==> config.mk <==
export PLATFORM = asap7
export DESIGN_NAME = rv32i_trap_ctrl
export DESIGN_NICKNAME = d
export VERILOG_FILES = /design/src/rtl/rv32i_trap_pkg.sv /design/src/rtl/rv32i_irq_prio.sv /design/src/rtl/rv32i_trap_ctrl.sv
export SDC_FILE = /design/constraint.sdc
export NUM_CORES = 1
export LEC_CHECK = 0
export CAP_MARGIN = 30
export CORE_MARGIN = 1.2
export CORE_UTILIZATION = 25
export CORNER = TC
export CTS_CLUSTER_DIAMETER = 50
export DETAILED_ROUTE_END_ITERATION = 10
export DONT_BUFFER_PORTS = 1
export SLEW_MARGIN = 20
export SYNTH_ARGS = -nofsm -noshare
export SYNTH_HDL_FRONTEND = slang
export SYNTH_HIERARCHICAL = 1
export SYNTH_MINIMUM_KEEP_SIZE = 0
export SYNTH_SLANG_ARGS = --single-unit
==> constraint.sdc <==
# times in ps, capacitances in fF
create_clock -name clk -period 438 [get_ports clk]
set_input_delay 109.5 -clock clk [delete_from_list [all_inputs] [get_ports clk]]
set_output_delay 109.5 -clock clk [all_outputs]
set_load 0.5 [all_outputs]
==> src/rtl/rv32i_trap_pkg.sv <==
// Shared types and constants for the RV32I machine-mode trap sequencer.
package rv32i_trap_pkg;

  typedef enum logic [2:0] {
    ST_IDLE     = 3'd0,
    ST_DRAIN    = 3'd1,
    ST_TRAP     = 3'd2,
    ST_MRET     = 3'd3,
    ST_REDIRECT = 3'd4
  } trap_state_e;

  localparam logic [3:0] IRQ_MEI_CODE        = 4'd11;
  localparam logic [3:0] IRQ_MTI_CODE        = 4'd7;
  localparam int         MSTATUS_MIE_BIT     = 3;
  localparam logic [1:0] MTVEC_MODE_DIRECT   = 2'b00;
  localparam logic [1:0] MTVEC_MODE_VECTORED = 2'b01;

endpackage

==> src/rtl/rv32i_irq_prio.sv <==
// Machine interrupt pending/priority decode: MEI wins over MTI, gated by mstatus.MIE.
module rv32i_irq_prio
  import rv32i_trap_pkg::*;
(
  input  logic [31:0] mstatus,
  input  logic [31:0] mie,
  input  logic [31:0] mip,
  output logic        irq_pend,
  output logic [3:0]  irq_code
);

  logic [31:0] w_act;
  logic        w_mei;
  logic        w_mti;
  logic        w_unused;

  assign w_act    = mie & mip;
  assign w_mei    = w_act[IRQ_MEI_CODE];
  assign w_mti    = w_act[IRQ_MTI_CODE];
  assign irq_pend = mstatus[MSTATUS_MIE_BIT] && (w_mei || w_mti);
  assign irq_code = w_mei ? IRQ_MEI_CODE : IRQ_MTI_CODE;

  // Only MIE and the two supported interrupt lines matter here.
  assign w_unused = &{1'b0, mstatus[31:4], mstatus[2:0], w_act[31:12], w_act[10:8], w_act[6:0]};

endmodule

==> src/rtl/rv32i_trap_ctrl.sv <==
// Trap/MRET sequencer between the RV32I pipeline and the M-mode CSR file.
module rv32i_trap_ctrl
  import rv32i_trap_pkg::*;
#(
  parameter logic [31:0] ADDR_MASK   = 32'h00FFFFFF,
  parameter bit          VECTORED_EN = 1'b1
) (
  input  logic        clk,
  input  logic        rst_n,
  input  logic        exc_valid,
  input  logic [3:0]  exc_cause,
  input  logic [31:0] exc_pc,
  input  logic [31:0] exc_tval,
  input  logic        mret_valid,
  input  logic [31:0] irq_pc,
  input  logic        pipe_idle,
  input  logic [31:0] mstatus,
  input  logic [31:0] mie,
  input  logic [31:0] mip,
  input  logic [31:0] mtvec,
  input  logic [31:0] mepc,
  output logic        exception_trigger,
  output logic [31:0] exception_cause,
  output logic [31:0] exception_pc,
  output logic [31:0] exception_value,
  output logic        mret_trigger,
  output logic        stall,
  output logic        flush,
  output logic        redirect_valid,
  output logic [31:0] redirect_pc,
  input  logic        redirect_ready,
  output logic        busy
);

  trap_state_e r_state;
  logic [31:0] r_cause;
  logic [31:0] r_pc;
  logic [31:0] r_val;
  logic [31:0] r_redir_pc;

  logic        w_irq_pend;
  logic [3:0]  w_irq_code;
  logic [31:0] w_base;
  logic        w_vec;
  logic [31:0] w_trap_tgt;

  rv32i_irq_prio u_prio (
    .mstatus  (mstatus),
    .mie      (mie),
    .mip      (mip),
    .irq_pend (w_irq_pend),
    .irq_code (w_irq_code)
  );

  // Vectoring applies only to interrupts; cause[31] marks an interrupt capture.
  assign w_base     = mtvec & ~32'h3;
  assign w_vec      = VECTORED_EN && (mtvec[1:0] == MTVEC_MODE_VECTORED) && r_cause[31];
  assign w_trap_tgt = (w_vec ? (w_base + {26'b0, r_cause[3:0], 2'b00}) : w_base) & ADDR_MASK;

  always_ff @(posedge clk or negedge rst_n) begin
    if (!rst_n) begin
      r_state    <= ST_IDLE;
      r_cause    <= '0;
      r_pc       <= '0;
      r_val      <= '0;
      r_redir_pc <= '0;
    end else begin
      case (r_state)
        ST_IDLE: begin
          if (exc_valid) begin
            r_cause <= {28'b0, exc_cause};
            r_pc    <= exc_pc & ADDR_MASK;
            r_val   <= exc_tval;
            r_state <= ST_TRAP;
          end else if (mret_valid) begin
            r_state <= ST_MRET;
          end else if (w_irq_pend) begin
            r_state <= ST_DRAIN;
          end
        end
        ST_DRAIN: begin
          if (exc_valid) begin
            r_cause <= {28'b0, exc_cause};
            r_pc    <= exc_pc & ADDR_MASK;
            r_val   <= exc_tval;
            r_state <= ST_TRAP;
          end else if (pipe_idle) begin
            if (w_irq_pend) begin
              r_cause <= {1'b1, 27'b0, w_irq_code};
              r_pc    <= irq_pc & ADDR_MASK;
              r_val   <= '0;
              r_state <= ST_TRAP;
            end else begin
              r_state <= ST_IDLE;
            end
          end
        end
        ST_TRAP: begin
          r_redir_pc <= w_trap_tgt;
          r_state    <= ST_REDIRECT;
        end
        ST_MRET: begin
          r_redir_pc <= mepc & ADDR_MASK;
          r_state    <= ST_REDIRECT;
        end
        ST_REDIRECT: begin
          if (redirect_ready) r_state <= ST_IDLE;
        end
        default: r_state <= ST_IDLE;
      endcase
    end
  end

  // Moore decode: everything below depends only on registered state.
  assign exception_trigger = (r_state == ST_TRAP);
  assign mret_trigger      = (r_state == ST_MRET);
  assign exception_cause   = exception_trigger ? r_cause : '0;
  assign exception_pc      = exception_trigger ? r_pc    : '0;
  assign exception_value   = exception_trigger ? r_val   : '0;
  assign flush             = exception_trigger || mret_trigger;
  assign redirect_valid    = (r_state == ST_REDIRECT);
  assign redirect_pc       = redirect_valid ? r_redir_pc : '0;
  assign stall             = (r_state != ST_IDLE);
  assign busy              = (r_state != ST_IDLE);

endmodule

==> results of run 1 <==
what timing repair did:
item,in CTS,in global routing
resized for setup,0,1
setup endpoints to repair,0,18
hold buffers,0,0
setup buffers,0,0
logic make-up after synthesis:
logic type | after synthesis | synth area share
DFF | 88 | 0.4078
other | 3 | 0.001604
buffers and inverters | 181 | 0.1280
xor gates and xnor gates | 22 | 0.04439
and+or+nand+nor | 193 | 0.2148
AOI/OAI and AO/OA | 137 | 0.1993
adders and majority gates | 2 | 0.004100
critical path, stage by stage (launching register included):
cell and delay, ps:
DFFASRHQNx1 75, INVx1 17, OR3x1 40, INVx3 30, BUFx3 38, AND2x2 29
how the worst max path moves through the flow:
stage                          endpoint  cells past startpoint  startpoint
finish              exception_cause[31]                      5  r_state[2]
global route        exception_cause[31]                      5  r_state[2]
CTS                 exception_cause[31]                      5  r_state[2]
detailed placement       r_redir_pc[14]                      9    mtvec[2]
global placement         r_redir_pc[14]                      9    mtvec[2]
floorplan                r_redir_pc[14]                      9    mtvec[2]
registers in the layout (all words and copies together), names as in the netlist:
name	count
r_cause	5
r_state	3
r_val	32
r_redir_pc	24
r_pc	24
power by group:
group,internal (uW),switching [uW]
combinational,209,275
clock,50.0,83.0
sequential,402,76.9
total,661,435
synth_stat cells (3+ instances only):
cell,count
AND2x2,48
AND3x1,26
AND4x1,3
AO21x1,7
AO221x1,13
AO32x1,32
AOI21x1,30
BUFx2,85
DFFASRHQNx1,88
INVx1,93
NAND2x1,45
NOR2x1,49
OA211x2,38
OA21x2,9
OAI21x1,3
OR3x1,11
XNOR2x1,4
XNOR2x2,7
XOR2x1,3
XOR2x2,8
through the flow:
step	util	hold slack (ps)	power, uW	instances
final	0.2734	15.58	1096	830
after CTS	0.2734	12.04	1111	830
after floorplan	-	56.03	922.0	756
after detailed placement	0.2690	59.75	980.8	816
after global routing	0.2734	7.660	1155	830
after global placement	0.2690	58.86	975.6	816
cells in the final DEF, fill, tap and decap left out, drive strengths merged, types with 13 or more instances in the layout:
cell type	instances
AO221	13
DFFASRHQN	88
NAND2	45
AND2	50
AO32	32
OA211	38
NOR2	49
AND3	28
AOI21	30
INV	98
TIELO	43
BUF	25
TIEHI	90
routing by layer:
layer  up-vias  share of wire  routed length, um
M5           0          0.094                200
M1        2017              -                  -
M4         147           0.17                357
M2        3014           0.35                742
M6           0              0                  0
M7           -              0                  0
M3         504           0.39                819
area by class of cell:
type                            instances  area [um2]  area share
Tie cell                              133       5.817     0.06620
Tap cell                              132       3.849     0.04380
Clock inverter                          3      0.2333    0.002655
Clock buffer                           11       1.166     0.01327
Timing Repair Buffer                   14       1.400     0.01593
Sequential cell                        88       33.36      0.3796
Multi-Input combinational cell        354       37.84      0.4306
Inverter                               95       4.214     0.04795
==> run metrics, run 1 <==
WS Path Type=reg -> out; area delta synth->final=7.433%; Fmax=roughly 2400 MHz; fin area=approximately 88 um2; Seq/Total Area, Yosys=0.4078; r2r setup slk=between 60 and 70 ps; RSZ-0062 raised after global routing=false; router iterations before antenna repair=3; final hold vios=0; Worst Hold Class=in -> async; Core Box Area=between 300 and 400 um2; Tmin final=408.5 ps; Synth Warn #=33; Final GP Congestion=around 0.56; M4 Use GR=0.04479; CTS tree=built; Top Ports=400; vias in the first global route=between 5,000 and 6,000; Final setup viols=0; number of buffers created by CTS=9; Port Buffers=0; layout filler cell count=1,494; H-Tree Depth=3; DR vias/cell=between 6 and 7; # DRC=0; setup TNS=0 ps; Clk Latency, worst-skew pair=66 ps; drt initial violations=around 150; clock root cell=BUFx4; layout cell share with drive strength beyond 1=0.2149; max-slew violation count=0; post-synth top area cell=DFFASRHQNx1; Worst-Margin Slew=176.3 ps; busiest grt layer=M2; PnR worst setup slack=just under 30 ps; top cells by area, synth=DFFASRHQNx1 (41%), BUFx2 (7.6%), OA211x2 (5.4%); first-pass GRT wire length=around 3100 um; CTS max path bufs=2; pin count of the biggest net entering global routing=89; vias=roughly 5,700; synthesized area=approximately 82 um2; clk_skew=just under 4 ps; Final nets=~960; Total Wirelength=approximately 2100 um; maximum vdd drop=around 2.5 mV; ys async rst share=1.000; Synth cell types=37; Place WS=approximately 58 ps; CTS sink cnt=88; Worst Path Required=roughly 330 ps; post-synth top area share=0.4078; top_reg_cell synth=DFFASRHQNx1; post-synthesis sequential element count=roughly 90; clock slew at reported path FFs=between 20 and 30 ps; DR WL/cell=2.553 um; ANT nets after route=0; initial cell density of the core=0.2545; crit path launch type=flop; gr usage total=0.06059; worst reg2reg startpoint=r_cause[0]; M2 usage=0.1272; leakage=roughly 0.053 uW; outcome=completed; Worst Path Max Fanout=21; Worst Reg-to-Reg Cells=10; grt ovf=0; die area=~420 um2; CP Capture Type=output pin; Die Ht=roughly 20 um; Final Cycle Share=0.9327; Worst Path Arrival=between 200 and 300 ps; syn avg cell area=~0.13 um2; dpl cell area=~86 um2; Antenna Cells=0; Gate Count Post-Synth=626; total of max-cap violations=0; PwrDens=~12,000 mW/mm2; M3 Usage GRT=0.09875; FF-to-FF End=r_redir_pc[14]; post-DP HPWL=1615 um; Slew headroom=0.4490; die width=slightly above 20 um; number of cell rows=66
Note: power is estimated with default switching activity, not from simulation.
==> run 2, diff against run 1 <==
Settings changed: CTS_BUF_LIST from default to BUFx16f_ASAP7_75t_R.
==> run metrics, run 2 (synthesis gave the netlist of run 1 again) <==
WS Path Type=reg -> out; initial cell density of the core=0.2545 (unchanged); Final GP Congestion=0.5592 (unchanged); # DRC=0 (unchanged); Slew headroom=0.4138 (-0.03518); Place WS=58.19 ps (unchanged); Worst Reg-to-Reg Cells=10 (unchanged); Die Ht=20.49 um (unchanged); Final setup viols=0 (unchanged); PwrDens=13,500 mW/mm2 (+8.2%); CP Capture Type=output pin; most frequent cells in the layout=INVx1 (93), TIEHIx1 (90), DFFASRHQNx1 (88), NOR2x1 (49), AND2x2 (48); clock slew at reported path FFs=12 ps (-15 ps); layout cell share with drive strength beyond 1=0.2135 (-0.001433); Clk Latency, worst-skew pair=49 ps (-17 ps); Slowest-stage cell, CP=DFFASRHQNx1; critical path cell sequence=INVx1 -> OR3x1 -> INVx2 -> BUFx6f -> AND2x2; WP buf/inv=3 (unchanged); die area=419.7 um2 (unchanged); Antenna Cells=0 (unchanged); Worst-Margin Slew=187.6 ps (+11.26 ps); Total Wirelength=2124 um (+0.24%); CTS sink cnt=88 (unchanged); leakage=0.05671 uW (+6.1%); clk_skew=3.920 ps (+0.02779 ps); Worst Path Max Fanout=22 (+4.8%); setup TNS=0 ps (unchanged); Worst Hold Class=in -> async; drt initial violations=133 (-12%); biggest regs=r_val (32), r_pc (24), r_redir_pc (24); FF-to-FF End=r_redir_pc[14]; area of the multi-input gates=37.84 um2 (unchanged); Final Cycle Share=0.9102 (-0.02251); die width=20.49 um (unchanged); Largest register FFs=32 (unchanged); gr usage total=0.06069 (+0.00009738); area delta synth->final=9.643%; PnR worst setup slack=39.34 ps (+9.860 ps); CP top delay family=buffers and inverters; Fmax=2508 MHz (+2.5%); CTS resizes=0 (unchanged); first-pass GRT wire length=3096 um (+0.16%); commonest non-fill, non-tap cell in the layout=INVx1; Tmin final=398.7 ps (-9.860 ps); DR vias/cell=6.875 (+0.42%); Worst Path Arrival=289 ps (-10 ps); crit path launch type=flop; H-Tree Depth=3 (unchanged); DR WL/cell=2.559 um (+0.24%); Highest Signal Layer=M5; final hold vios=0 (unchanged); pin count of the biggest net entering global routing=89 (unchanged); r2r setup slk=71 ps (about the same); CTS max path bufs=2 (unchanged); CTS tree=built; Biggest register=r_val; fin area=89.68 um2 (+2.1%); Worst Path Required=329 ps (about the same); M3 WL=830 um (+1.3%); post-DP HPWL=1615 um (unchanged); CP peak stage delay=70 ps (-4 ps); max-slew violation count=0 (unchanged); Top Ports=400 (unchanged); total of max-cap violations=0 (unchanged); maximum vdd drop=3.926 mV (+58%); dpl cell area=86.46 um2 (unchanged); Reg area=33.36 um2 (unchanged); DRT M2 WL=746 um (+0.54%); outcome=completed; number of cell rows=66 (unchanged); clock root cell=BUFx16f; vias in the first global route=5,436 (+0.22%); layout filler cell count=1,486 (-0.54%); M4 wire length=352 um (-1.4%); grt ovf=0 (unchanged); number of buffers created by CTS=9 (unchanged); ANT nets after route=0 (unchanged); hold_buf cts=0 (unchanged); router iterations before antenna repair=3 (unchanged); post-CTS setup buffer count=0 (unchanged); RSZ-0062 raised after global routing=false; vias=5,706 (+0.42%); Port Buffers=0 (unchanged); worst reg2reg startpoint=r_cause[0]; Core Box Area=321.4 um2 (unchanged); Final nets=962 (unchanged); Hold Slack=37.80 ps (+22.22 ps)
[run 2: cell count changes in the layout (fill, tap and decap cells not counted)]
cell,previous run,this run
BUFx8,1,0
INVx3,3,2
BUFx4,9,0
INVx1,92,93
BUFx16f,0,9
INVx2,2,4
BUFx2,1,0
[run 2: area by class of cell]
class / count / share of cell area
clock inverter: 5 / 0.003739
tap: 132 / 0.04292
timing repair buffer: 14 / 0.01561
sequential: 88 / 0.3720
inverter: 95 / 0.04682
tie: 133 / 0.06487
clock buffer: 9 / 0.03219
multi-input combinational: 354 / 0.4219
[run 2: metrics by stage]
| stage | cells | utilization | total power (uW) |
|---|---|---|---|
| 4_1_cts | 830 | 0.2790 | 1226 |
| 3_5_place_dp | 816 | 0.2690 | 980.8 |
| 2_1_floorplan | 756 | - | 922.0 |
| 3_3_place_gp | 816 | 0.2690 | 975.6 |
| 5_1_grt | 830 | 0.2790 | 1270 |
| 6_report | 830 | 0.2790 | 1210 |
[run 2: where the power goes]
| group | total [uW] | leakage (uW) | internal [uW] | switching (uW) |
|---|---|---|---|---|
| registers | 483 | 0.0156 | 406 | 76.9 |
| logic | 484 | 0.0362 | 209 | 275 |
| clock network | 244 | 0.00494 | 145 | 99.2 |
[run 2: worst max path at each step]
stage / slack (ps) / startpoint / cells past startpoint / end
finish: 39 / r_state[2] / 5 / exception_value[14]
global route: 24 / r_state[2] / 5 / exception_cause[31]
CTS: 36 / r_state[2] / 5 / exception_cause[31]
detailed placement: 58 / mtvec[2] / 9 / r_redir_pc[14]
global placement: 61 / mtvec[2] / 9 / r_redir_pc[14]
floorplan: 78 / mtvec[2] / 9 / r_redir_pc[14]
[run 2: metal layers]
metal  GRT usage  vias up
M1             -     2017
M2        0.1272     3069
M3       0.09997      477
M4       0.04479      143
M5       0.03155        0
M6             0        0
M7             0        -
==> run 3, diff against run 2 <==
Clock period 438 ps to 410 ps, I/O delays scaled along.
==> run metrics, run 3 (synthesis gave the netlist of run 1 again) <==
layout cell share with drive strength beyond 1=0.2194 (+0.005906); Die Ht=20.49 um (unchanged); clk_skew=3.726 ps (-0.1939 ps); maximum vdd drop=3.704 mV (-5.7%); CTS sink cnt=88 (unchanged); Final GP Congestion=0.5552 (-0.72%); Slew headroom=0.4965 (+0.08266); # DRC=0 (unchanged); Int Pwr=814.8 uW (+7.3%); first-pass GRT wire length=3111 um (+0.48%); post-CTS setup buffer count=0 (unchanged); PwrDens=14,450 mW/mm2 (+7.1%); DR WL/cell=2.543 um (-0.62%); post-DP HPWL=1627 um (+0.73%); area delta synth->final=10.05%; Tmin final=382.7 ps; layout filler cell count=1,470 (-1.1%); DR vias/cell=6.827 (-0.69%); ANT nets after route=0 (unchanged); Worst-Margin Slew=161.1 ps (-26.45 ps); CTS resizes=0 (unchanged); WS Path Type=reg -> out; setup TNS=0 ps (unchanged); Largest register FFs=32 (unchanged); number of buffers created by CTS=9 (unchanged); Port Buffers=0 (unchanged); crit path launch type=flop; die width=20.49 um (unchanged); Top Ports=400 (unchanged); vias=5,694 (-0.21%); Worst Reg-to-Reg Cells=10 (unchanged); Place WS=36.10 ps (-22.09 ps); pin count of the biggest net entering global routing=89 (unchanged); commonest non-fill, non-tap cell in the layout=INVx1; vias in the first global route=5,409 (-0.50%); RSZ-0062 raised after global routing=false; Final Cycle Share=0.9335; Core Box Area=321.4 um2 (unchanged); Clk Latency, worst-skew pair=49 ps (about the same); router iterations before antenna repair=4 (+1); Placed Cells=818 (+0.25%); Fmax=~2600 MHz; most frequent cells in the layout=INVx1 (92), TIEHIx1 (90), DFFASRHQNx1 (88), NOR2x1 (49), AND2x2 (48); die area=419.7 um2 (unchanged); leakage=0.05719 uW (+0.85%); Final setup viols=0 (unchanged); drt initial violations=114 (-14%); gr usage total=0.06077 (+0.00007879); max-slew violation count=0 (unchanged); outcome=completed; P_sw=486.2 uW (+7.7%); initial cell density of the core=0.2545 (unchanged); Worst Hold Class=in -> async; Final nets=964 (+0.21%); Comb power frac=0.400 (about the same); biggest regs=r_val (32), r_pc (24), r_redir_pc (24); Seq pwr share=0.396 (-0.003); final hold vios=0 (unchanged); grt ovf=0 (unchanged); CTS max path bufs=2 (unchanged); clock root cell=BUFx16f; clock slew at reported path FFs=13 ps (about the same); PnR worst setup slack=27.26 ps (-12.08 ps); CTS tree=built; Post-Layout Cell Count=834 (+0.48%); H-Tree Depth=3 (unchanged); Antenna Cells=0 (unchanged); number of cell rows=66 (unchanged); CP Capture Type=output pin; total of max-cap violations=0 (unchanged); Total Wirelength=2121 um (-0.14%); switch share=0.3737 (+0.0008514); Biggest register=r_val; clock share of power=0.204 (+0.003); Worst Path Max Fanout=19 (-14%); hold_buf cts=0 (unchanged); Worst Path Arrival=280 ps (-9 ps); Worst Path Required=308 ps (-21 ps)
[run 3: layout make-up]
cell class | count | area (um2) | area share
well taps | 132 | 3.849 | 0.04276
multi-input cells | 354 | 37.84 | 0.4203
inverters | 95 | 4.199 | 0.04665
repair buffers | 16 | 1.575 | 0.01749
flip-flops and latches | 88 | 33.36 | 0.3706
tie cells | 133 | 5.817 | 0.06463
clock buffers | 9 | 2.887 | 0.03207
clock inverters | 7 | 0.4957 | 0.005507
[run 3: routing by layer]
metal / vias to the layer above / GRT usage / wire length [um] / share of wire
M6: 0 / 0 / 0 / 0
M3: 498 / 0.09702 / 810 / 0.38
M4: 141 / 0.04657 / 372 / 0.18
M7: - / 0 / 0 / 0
M2: 3035 / 0.1281 / 730 / 0.34
M1: 2020 / - / - / -
M5: 0 / 0.03311 / 208 / 0.098
[run 3: worst paths after layout]
| check | slack (ps) | startpoint | end |
|---|---|---|---|
| max in group asynchronous | 326 | rst_n | r_val[30] |
| worst max register to register | 43 | r_cause[0] | r_redir_pc[14] |
| worst min-delay path | 30 | rst_n | r_redir_pc[6] |
| min in group clk | 47 | pipe_idle | r_state[0] |
| worst min register to register | 58 | r_cause[1] | r_cause[1] |
| worst max-delay path | 27 | r_state[2] | exception_value[0] |
[run 3: worst max-delay path, cell delays in order, from the launching register on]
cell	delay (ps)
DFFASRHQNx1	71
INVx1	18
OR3x1	36
INVx2	30
BUFx3	43
AND2x2	29
[run 3: power by group through the flow]
stage | logic [uW] | registers, uW | clock network [uW]
floorplan | 474 | 511 | 0
global placement | 525 | 519 | 0
detailed placement | 531 | 521 | 0
CTS | 531 | 517 | 271
global route | 563 | 524 | 280
finish | 520 | 515 | 266
[run 3: metrics by stage]
step | total power, uW | util | hold WS, ps | area, um2
finish | 1301 | 0.2801 | 30.24 | 90.02
detailed placement | 1051 | 0.2696 | 58.41 | 86.63
global placement | 1044 | 0.2696 | 58.57 | 86.63
floorplan | 984.9 | - | 56.03 | 87.48
global route | 1366 | 0.2801 | 28.04 | 90.02
CTS | 1318 | 0.2801 | 27.91 | 90.02
